**src/rtl/cmp_filter.sv**
```systemverilog
// cmp_filter: complementary pitch/roll blend with gyro weight ALPHA/128, yaw passthrough.
// Define CMP_FILTER_ROUND_EN for round-half-up instead of floor.
module cmp_filter #(
  parameter int ALPHA = 99
) (
  input  logic        clk,
  input  logic        rst_n,
  input  logic        cmp_filter_en,
  input  logic [23:0] cur_pitch_gyro,
  input  logic [23:0] cur_roll_gyro,
  input  logic [23:0] cur_yaw_gyro,
  input  logic [23:0] cur_pitch_acc,
  input  logic [23:0] cur_roll_acc,
  output logic [23:0] cur_pitch,
  output logic [23:0] cur_roll,
  output logic [23:0] cur_yaw
);
  if (ALPHA < 0 || ALPHA > 128) begin : g_alpha_chk
    $error("cmp_filter: ALPHA must be in 0..128");
  end
  localparam logic signed [32:0] WG = 33'(ALPHA);
  localparam logic signed [32:0] WA = 33'(128 - ALPHA);
  // Convex combination of two 24-bit values, so truncation back to 24 bits is lossless.
  function automatic logic [23:0] blend(input logic signed [23:0] g, input logic signed [23:0] a);
    logic signed [32:0] s;
`ifdef CMP_FILTER_ROUND_EN
    s = WG * 33'(g) + WA * 33'(a) + 33'sd64;
`else
    s = WG * 33'(g) + WA * 33'(a);
`endif
    return 24'(s >>> 7);
  endfunction
  always_ff @(posedge clk or posedge rst_n)
    if (rst_n) begin
      cur_pitch <= '0;
      cur_roll  <= '0;
      cur_yaw   <= '0;
    end else if (cmp_filter_en) begin
      cur_pitch <= blend(cur_pitch_gyro, cur_pitch_acc);
      cur_roll  <= blend(cur_roll_gyro, cur_roll_acc);
      cur_yaw   <= cur_yaw_gyro;
    end
endmodule

```
**config.mk**
```make
export PLATFORM = asap7
export DESIGN_NAME = cmp_filter
export DESIGN_NICKNAME = d
export VERILOG_FILES = /design/src/rtl/cmp_filter.sv
export SDC_FILE = /design/constraint.sdc
export NUM_CORES = 1
export LEC_CHECK = 0
export BUFFER_PORTS_ARGS = -buffer_cell BUFx2_ASAP7_75t_R
export CAP_MARGIN = 10
export CORE_MARGIN = 1.2
export CORE_UTILIZATION = 41
export CORNER = BC
export CTS_CLUSTER_SIZE = 16
export DETAILED_ROUTE_END_ITERATION = 10
export PLACE_DENSITY = 0.63
export SYNTH_ARGS = -nofsm -noshare
export SYNTH_HDL_FRONTEND = slang
export SYNTH_SLANG_ARGS = --single-unit
export TNS_END_PERCENT = 30
```
**constraint.sdc**
```tcl
# times in ps, capacitances in fF
create_clock -name clk -period 880 [get_ports clk]
set_input_delay 44 -clock clk [delete_from_list [all_inputs] [get_ports clk]]
set_output_delay 44 -clock clk [all_outputs]
set_load 2 [all_outputs]
```
==> run metrics, run 1 <==
status=completed; Worst Tran Pin Value=186.2 ps; worst path cell trace=BUFx2 -> INVx1 -> NAND2x1 -> XNOR2x2 -> XNOR2x2 -> FAx1 -> FAx1 -> FAx1 -> INVx1 -> FAx1 -> OA211x2 -> AOI21x1 -> AND5x1 -> OA21x2 -> NOR3x1 -> OA21x2 -> OA21x2 -> OA21x2 -> XNOR2x2 -> OA21x2; register area=27.29 µm²; largest net degree at the start of global routing=78; Core Area=581.3 µm²; synth warn=1; Detailed Routing Iterations Pass 1=4; layout cell share with drive strength beyond 1=44.84%; Filler cells=3094; GPL Wtd Cong=0.5580; setup_tns=0 ps; most used cell, CP=OA21x2; clock latency on the worst-skew pair=43 ps; CTS hold repair buffers=0; area grow syn2layout=7.850%; Seq/Total Area, Yosys=11.30%; CP required=906 ps; Starting Density=41.57%; Port Buffer Count=194; CP peak stage delay=73 ps; Post-DRT Antenna Nets=0; vias post-DR=16.07k; maximum fanout along the worst path=15; Cells after Synth=2056; critical path class=primary input to flip-flop; Max Clock Freq=1699 MHz; Relative slew margins=41.81%; max_cap viols=0; setup violators final=0; first-pass GRT wire length=7.647 mm; die area=711.6 µm²; number of synthesized register bits=72; Diodes inserted=0; Remaining Overflow, GRT=0; min-delay worst type=primary input to asynchronous set/reset pin; CTS Sinks=72; postcts setup bufs=0; drt drc=0; CTS root buffer=BUFx8; Critical Path AT=615 ps; vias in the first global route=15.91k; DIE WIDTH=26.68 µm; Mean Syn Cell Area=0.1175 µm²; M3 wire len=2.260 mm; RSZ-0062 raised after global routing=false; M2 wire length=1.746 mm; Final Hold Fails=0; M4 wire length=358 µm; Period Utilization, post-route=66.88%; CTS tree=built; Die Y=26.68 µm; CP max stage cell=FAx1; GRT Total Usage=7.955%; routed length per instance=1.858 µm; Final HPWL DP=3.961 mm; DRT iter0 DRCs=305; Final Core Density=44.83%; clock transition at the registers of the reported paths=13 ps; layout net count=2609; final wirelength=4.528 mm; Critical Path Sink Type=flip-flop; Netlist Area Pre-Place=241.6 µm²; Multi-input gate area=187.6 µm²; Longest Clk Path Bufs=2; routed vias/inst=6.594; Yosys cell types=44; CTS-repair resized insts=0; htree depth=3; floorplan row count=89; CP Launch Type=primary input; Max Transition Viols Final=0; Final Critical Period=588.6 ps; clock skew=0 ps; I/O pin total=195; total CTS buffers=9
-- per-stage QoR --
step	area (µm²)	worst slack (ps)	cells	hold WS, ps
after global placement	258.2	258.4	2421	44.57
final	260.6	291.4	2437	11.75
after floorplan	244.7	301.7	2127	42.34
after CTS	260.6	295.6	2437	9.934
after global routing	260.6	276.1	2437	10.43
after detailed placement	258.2	252.0	2421	44.58
-- cell usage after synthesis (all sizes together) --
| cell | number | area [µm²] |
|---|---|---|
| INV | 470 | 20.56 |
| FA | 232 | 47.36 |
| XNOR2 | 200 | 32.12 |
| NAND2 | 161 | 14.08 |
| AND2 | 151 | 13.21 |
| XOR2 | 148 | 23.75 |
| OA21 | 116 | 11.84 |
| BUF | 80 | 6.124 |
| DFFASRHQN | 72 | 27.29 |
| MAJ | 69 | 9.054 |
| AO21 | 67 | 5.861 |
| OR2 | 59 | 5.190 |
| OA211 | 44 | 5.132 |
| AND3 | 43 | 3.791 |
| NOR2 | 40 | 3.499 |
| OR3 | 39 | 3.441 |
| OAI21 | 11 | 1.283 |
| AOI21 | 7 | 0.8165 |
| OA31 | 6 | 1.312 |
| AND4 | 4 | 0.4082 |
| AO221 | 4 | 0.5978 |
| AO22 | 4 | 0.5249 |
| AOI211 | 4 | 0.6998 |
| AOI221 | 4 | 0.8165 |
| OA22 | 4 | 0.5832 |
| NAND3 | 3 | 0.4811 |
| OAI22 | 3 | 0.4374 |
| AO32 | 2 | 0.2333 |
| OR4 | 2 | 0.2041 |
| OR5 | 2 | 0.2333 |
| AND5 | 1 | 0.1166 |
| AO31 | 1 | 0.2333 |
| AOI22 | 1 | 0.1458 |
| NOR3 | 1 | 0.1604 |
| TIEHI | 1 | 0.04374 |
-- layout by cell type (no fill, tap or decap), types with 10 or more instances in the layout --
master and n:
XNOR2x2 197, DFFASRHQNx1 72, OA211x2 44, OAI21x1 11, TIEHIx1 72, NOR2x1 40, AND3x1 41, AO21x1 67
INVx1 468, NAND2x1 161, OR3x1 37, BUFx2 194, AND2x2 151, OR2x2 58, XOR2x2 147, OA21x2 116
BUFx8 10, MAJx2 69, FAx1 232
-- cell families (layout without fill, tap and decap cells) --
family,Yosys count,count (layout),share of synthesized area [%]
other cells,1,72,0.01810
compound gates,278,278,12.63
fa+ha+maj,301,301,23.35
simple gates,506,506,18.55
xor+xnor,348,348,23.12
buf+inv,550,682,11.04
flops,72,72,11.30
-- critical path: cells and delay by family --
family	cells	cell delay [ps]
compound gates	7	155
buf+inv	3	68
fa+ha+maj	4	211
xor+xnor	3	70
simple gates	3	62
-- final timing paths --
check                                      start  cells past startpoint       endpoint  slack [ps]
max in group asynchronous                  rst_n                      3   cur_pitch[8]         765
worst min register to register     cur_pitch[23]                      1  cur_pitch[23]          45
worst max register to register     cur_pitch[17]                      3  cur_pitch[17]         780
worst min-delay path                       rst_n                      2    cur_yaw[18]          12
min in group clk                cur_yaw_gyro[21]                      2    cur_yaw[21]          15
worst max-delay path             cur_roll_acc[2]                     20   cur_roll[23]         291
-- sequential cells by signal, summed over array words and instances (netlist names) --
register and cells:
cur_roll 24, cur_pitch 24, cur_yaw 24
-- layout make-up --
type	instances	share of cell area [%]
Tie cell	72	1.208
Inverter	470	7.905
Clock buffer	11	0.7609
Clock inverter	5	0.1734
Timing Repair Buffer	196	5.494
Sequential cell	72	10.47
Tap cell	178	1.992
Multi-Input combinational cell	1433	71.99
-- layer usage --
layer | part of all wire (%) | vias up | track usage [%]
M1 | - | 6015 | -
M2 | 39 | 9299 | 18.96
M3 | 50 | 630 | 16.33
M4 | 7.9 | 126 | 1.650
M5 | 3.6 | 0 | 1.713
M6 | 0 | 0 | 0
M7 | 0 | - | 0
Power of run 1 is not shown: default switching activity piles up to over one toggle a cycle in this logic, so the estimate is an artifact.
==> run 2: changes to the inputs <==
--- a/config.mk
+++ b/config.mk
@@ -12,7 +12,7 @@
 export CORNER = BC
 export CTS_CLUSTER_SIZE = 16
 export DETAILED_ROUTE_END_ITERATION = 10
-export PLACE_DENSITY = 0.63
+export PLACE_DENSITY = 0.65
 export SYNTH_ARGS = -nofsm -noshare
 export SYNTH_HDL_FRONTEND = slang
 export SYNTH_SLANG_ARGS = --single-unit
==> constraint.sdc (replaced) <==
# times in ps, capacitances in fF
create_clock -name clk -period 525 [get_ports clk]
set_input_delay 26.25 -clock clk [delete_from_list [all_inputs] [get_ports clk]]
set_output_delay 26.25 -clock clk [all_outputs]
set_load 2 [all_outputs]
==> run 2 against run 1 <==
Non-clock buffer count up 176. Via count is 3.2% higher. Die area unchanged. Clock-buffer cell count grew 2. Design area increased by 6.0%. Global-route usage hardly changed. Critical endpoint is now cur_roll[22].
==> run metrics, run 2 (synthesized netlist as in run 1, its figures left out) <==
status=completed; I/O pin total=195; CTS root buffer=BUFx8; clock latency on the worst-skew pair=42 ps; CP peak stage delay=53 ps; Critical Path Sink Type=flip-flop; RSZ-0062 raised after global routing=false; GPL Wtd Cong=0.5658; Critical Path AT=527 ps; Longest Clk Path Bufs=2; CTS tree=built; critical path's top delay family=adder cells; maximum fanout along the worst path=4; GRT Total Usage=7.990%; Core Area=581.3 µm²; Period Utilization, post-route=95.05%; critical path class=primary input to flip-flop; Post-DRT Antenna Nets=0; CTS Sinks=72; most frequent cells in the layout=INVx1, FAx1, BUFx2; routed length per instance=1.744 µm; htree depth=3; final setup margin=25.98 ps; clock skew=0 ps; floorplan row count=89; most used cell, CP=MAJx2; vias post-DR=16.59k; M4 Usage GRT=1.368%; Detailed Routing Iterations Pass 1=4; pre-CTS setup slack=-16.15 ps; commonest non-fill, non-tap cell in the layout=INVx1; clock transition at the registers of the reported paths=13 ps; largest net degree at the start of global routing=73; setup_tns=0 ps; Port Buffer Count=194; Max Transition Viols Final=0; final cell count without fillers=2613; Diodes inserted=0; final wirelength=4.558 mm; CP max stage cell=FAx1; area grow syn2layout=14.29%; layout net count=2785; first-pass GRT wire length=7.718 mm; max_cap viols=0; Final HPWL DP=4.085 mm; Buf/Inv on CP=6; Worst Tran Pin Value=255.6 ps; CTS-repair resized insts=0; Relative slew margins=20.13%; total CTS buffers=9; worst path cell trace=BUFx2 -> XOR2x2 -> INVx2 -> BUFx3 -> XNOR2x2 -> XNOR2x2 -> FAx1 -> INVx1 -> FAx1 -> INVx1 -> FAx1 -> INVx1 -> FAx1 -> OR2x2 -> MAJx2 -> OA21x2 -> MAJx2 -> MAJx2 -> MAJx2 -> MAJx2 -> OA31x2 -> XOR2x2 -> AO21x1; Die Y=26.68 µm; CP Launch Type=primary input; routed vias/inst=6.350; setup violators final=0; biggest regs=cur_pitch: 24 flops, cur_roll: 24 flops, cur_yaw: 24 flops; Remaining Overflow, GRT=0; CTS hold repair buffers=24; die area=711.6 µm²; M2 usage=18.92%; Max Clock Freq=2004 MHz; global routing usage on M3=16.85%; DRT iter0 DRCs=306; CP required=553 ps; vias in the first global route=16.44k; dpl cells=2573; Starting Density=41.57%; Most Crowded Layer GR=M2; DIE WIDTH=26.68 µm; drt drc=0; Final Hold Fails=0; postcts setup bufs=0; min-delay worst type=primary input to flip-flop; Final Critical Period=499.0 ps; layout cell share with drive strength beyond 1=48.99%
[run 2: changes by cell type in the layout (fill, tap and decap cells not counted), sizes merged]
cell	previous run	this run
BUF	207	385
INV	475	473
[run 2: metal layers]
| layer | share of wire (%) | routed length, µm |
|---|---|---|
| M2 | 39 | 1776 |
| M3 | 51 | 2315 |
| M4 | 7.2 | 329 |
| M5 | 3.0 | 137 |
| M6 | 0 | 0 |
| M7 | 0 | 0 |
[run 2: worst paths after layout]
kind                            slack (ps)             start  depth (start not counted)             to
worst max-delay path                    26  cur_roll_acc[21]                         23   cur_roll[22]
worst min-delay path                    10   cur_yaw_gyro[2]                          3     cur_yaw[2]
worst max register to register         422     cur_pitch[21]                          3  cur_pitch[21]
worst min register to register          45     cur_pitch[19]                          1  cur_pitch[19]
max in group asynchronous              438             rst_n                          2  cur_pitch[16]
min in group asynchronous               36             rst_n                          2    cur_yaw[18]
[run 2: worst reg2reg max path: cells and delay by family (launching register included)]
kind / cells / stage delay, ps
buf+inv: 1 / 13
compound gates: 1 / 19
flops: 1 / 40
simple gates: 1 / 20
[run 2: metrics by stage]
stage          area (µm²)  utilization (%)  hold slack [ps]
6_report            276.2            47.50            9.827
5_1_grt             276.2            47.50            7.504
4_1_cts             276.2            47.50            7.141
3_5_place_dp        271.9            46.78            42.52
3_3_place_gp        271.9            46.78            42.28
2_1_floorplan       245.8                -            30.68
[run 2: cell type report]
| type | instances | area [µm²] |
|---|---|---|
| Clock buffer | 13 | 2.187 |
| Clock inverter | 3 | 0.2770 |
| Fill cell | 3025 | 305.2 |
| Inverter | 470 | 20.67 |
| Multi-Input combinational cell | 1433 | 187.7 |
| Sequential cell | 72 | 27.29 |
| Tap cell | 178 | 5.190 |
| Tie cell | 72 | 3.149 |
| Timing Repair Buffer | 372 | 29.71 |
Power of run 2 is left out for the same reason.
==> run 3: changes to the inputs <==
==> constraint.sdc (replaced) <==
# times in ps, capacitances in fF
create_clock -name clk -period 525 [get_ports clk]
set_input_delay 105 -clock clk [delete_from_list [all_inputs] [get_ports clk]]
set_output_delay 105 -clock clk [all_outputs]
set_load 2 [all_outputs]
==> run 3 against run 2 <==
The flow now finishes with violations (negative setup slack). Core utilization increased by 4.1 points. Worst hold slack improved by 35 ps. Design area increased by 8.7%. Die area unchanged. Fmax decreased by 11%. Non-clock buffer count increased by 221. Critical path depth unchanged. Clock skew unchanged. Register-to-register slack improved by 2 ps. Via count increased by 4.8%. Flip-flop and latch count unchanged.
==> run metrics, run 3 (synthesized netlist as in run 1, its figures left out) <==
Starting Density=41.57%; CTS hold repair buffers=0; layout cell share with drive strength beyond 1=53.58%; largest net degree at the start of global routing=66; vias post-DR=17.39k; Core Area=581.3 µm²; Hold Path End=cur_pitch[23]; hold path depth=1; reg-to-reg setup timing slack=424 ps; critical path class=primary input to flip-flop; reg2reg path depth=3; maximum fanout along the worst path=5; GPL Wtd Cong=0.5699; Remaining Overflow, GRT=0; Hold WS=44.61 ps; max_cap viols=0; clock skew=0 ps; Period Utilization, post-route=107.2%; DRT iter0 DRCs=285; Final HPWL DP=4.236 mm; vias in the first global route=17.39k; Detailed Routing Iterations Pass 1=5; Longest Clk Path Bufs=2; clock latency on the worst-skew pair=43 ps; final setup margin=-37.99 ps; Worst Tran Pin Value=194.5 ps; CP Launch Type=primary input; Max Transition Viols Final=0; Die Y=26.68 µm; reg2reg end=cur_pitch[21]; M4 wire length=351 µm; GRT Total Usage=8.279%; setup_tns=-580.9 ps; RSZ-0062 raised after global routing=true; first-pass GRT wire length=8.001 mm; CP required=551 ps; I/O pin total=195; Relative slew margins=39.21%; floorplan row count=89; Multi-input gate area=187.9 µm²; Critical Path Sink Type=flip-flop; CTS Sinks=72; status=complete, but fails checks; drt drc=0; total CTS buffers=9; M3 wire len=2.433 mm; clock transition at the registers of the reported paths=16 ps; Reg2Reg Launch Point=cur_pitch[21]; htree depth=3; Critical Path AT=589 ps; final instance area=300.1 µm²; min-delay worst type=flip-flop to flip-flop; DIE WIDTH=26.68 µm; Diodes inserted=0; Final Core Density=51.62%; routed length per instance=1.663 µm; final wirelength=4.713 mm; biggest regs=cur_pitch: 24 flops, cur_roll: 24 flops, cur_yaw: 24 flops; Port Buffer Count=194; commonest non-fill, non-tap cell in the layout=INVx1; Post-DRT Antenna Nets=0; Max Clock Freq=1776 MHz; CTS tree=built; register area=27.29 µm²; setup violators final=32; CTS root buffer=BUFx8; most frequent cells in the layout=INVx1, BUFx3, FAx1; failing checks=negative setup slack; layout net count=3006; area grow syn2layout=24.19%; crit path launch=cur_roll_acc[6]; Hold Startpoint=cur_pitch[23]; placed instance area=291.1 µm²; Filler cells=3066; die area=711.6 µm²; M2 wire length=1.796 mm; routed vias/inst=6.136; Final Hold Fails=0; Final Critical Period=563.0 ps
run 3: how the worst max path moves through the flow:
stage                         endpoint  cells after the start  slack [ps]
after detailed placement  cur_roll[23]                     20         -98
after floorplan           cur_roll[19]                     19         -90
final                     cur_roll[20]                     23         -38
after global routing      cur_roll[20]                     20         -58
after CTS                 cur_roll[20]                     20         -42
after global placement    cur_roll[23]                     20         -85
run 3: critical path, cell delays in order:
cell and delay, ps:
BUFx12f 10, BUFx12f 12, BUFx6f 12, INVx1 9, BUFx3 16, OR3x1 18
OA211x2 29, FAx1 31, INVx1 15, FAx1 31, INVx1 13, FAx1 28
INVx1 14, FAx1 48, XOR2x2 36, AND4x1 26, OAI21x1 12, AO21x1 18
AO21x1 15, OA211x2 28, OA211x2 24, XNOR2x2 21, OA21x2 15
run 3: timing repair:
item	CTS	global route
gates resized for setup	70	0
setup buffers	33	4
pin swaps	108	21
setup endpoints to repair	34	36
cloned	0	0
endpoints found under the hold margin	0	0
run 3: metrics by stage:
stage | cells | setup slack, ps
6_report | 2834 | -37.99
5_1_grt | 2834 | -58.32
4_1_cts | 2830 | -42.23
3_5_place_dp | 2781 | -97.50
3_3_place_gp | 2781 | -85.07
2_1_floorplan | 2127 | -90.26
run 3: routing by layer:
layer / vias up / track usage (%)
M7: - / 0
M6: 0 / 0
M5: 2 / 1.351
M4: 121 / 1.726
M3: 634 / 17.79
M2: 9819 / 19.14
M1: 6813 / -
run 3: cell type report:
cell class,instances,share of cell area [%]
multi-input combinational,1433,62.62
timing repair buffer,593,17.49
sequential,72,9.095
inverter,470,6.933
tap,178,1.730
tie,72,1.049
clock inverter,7,0.5587
clock buffer,9,0.5247
Power of run 3 is left out for the same reason.
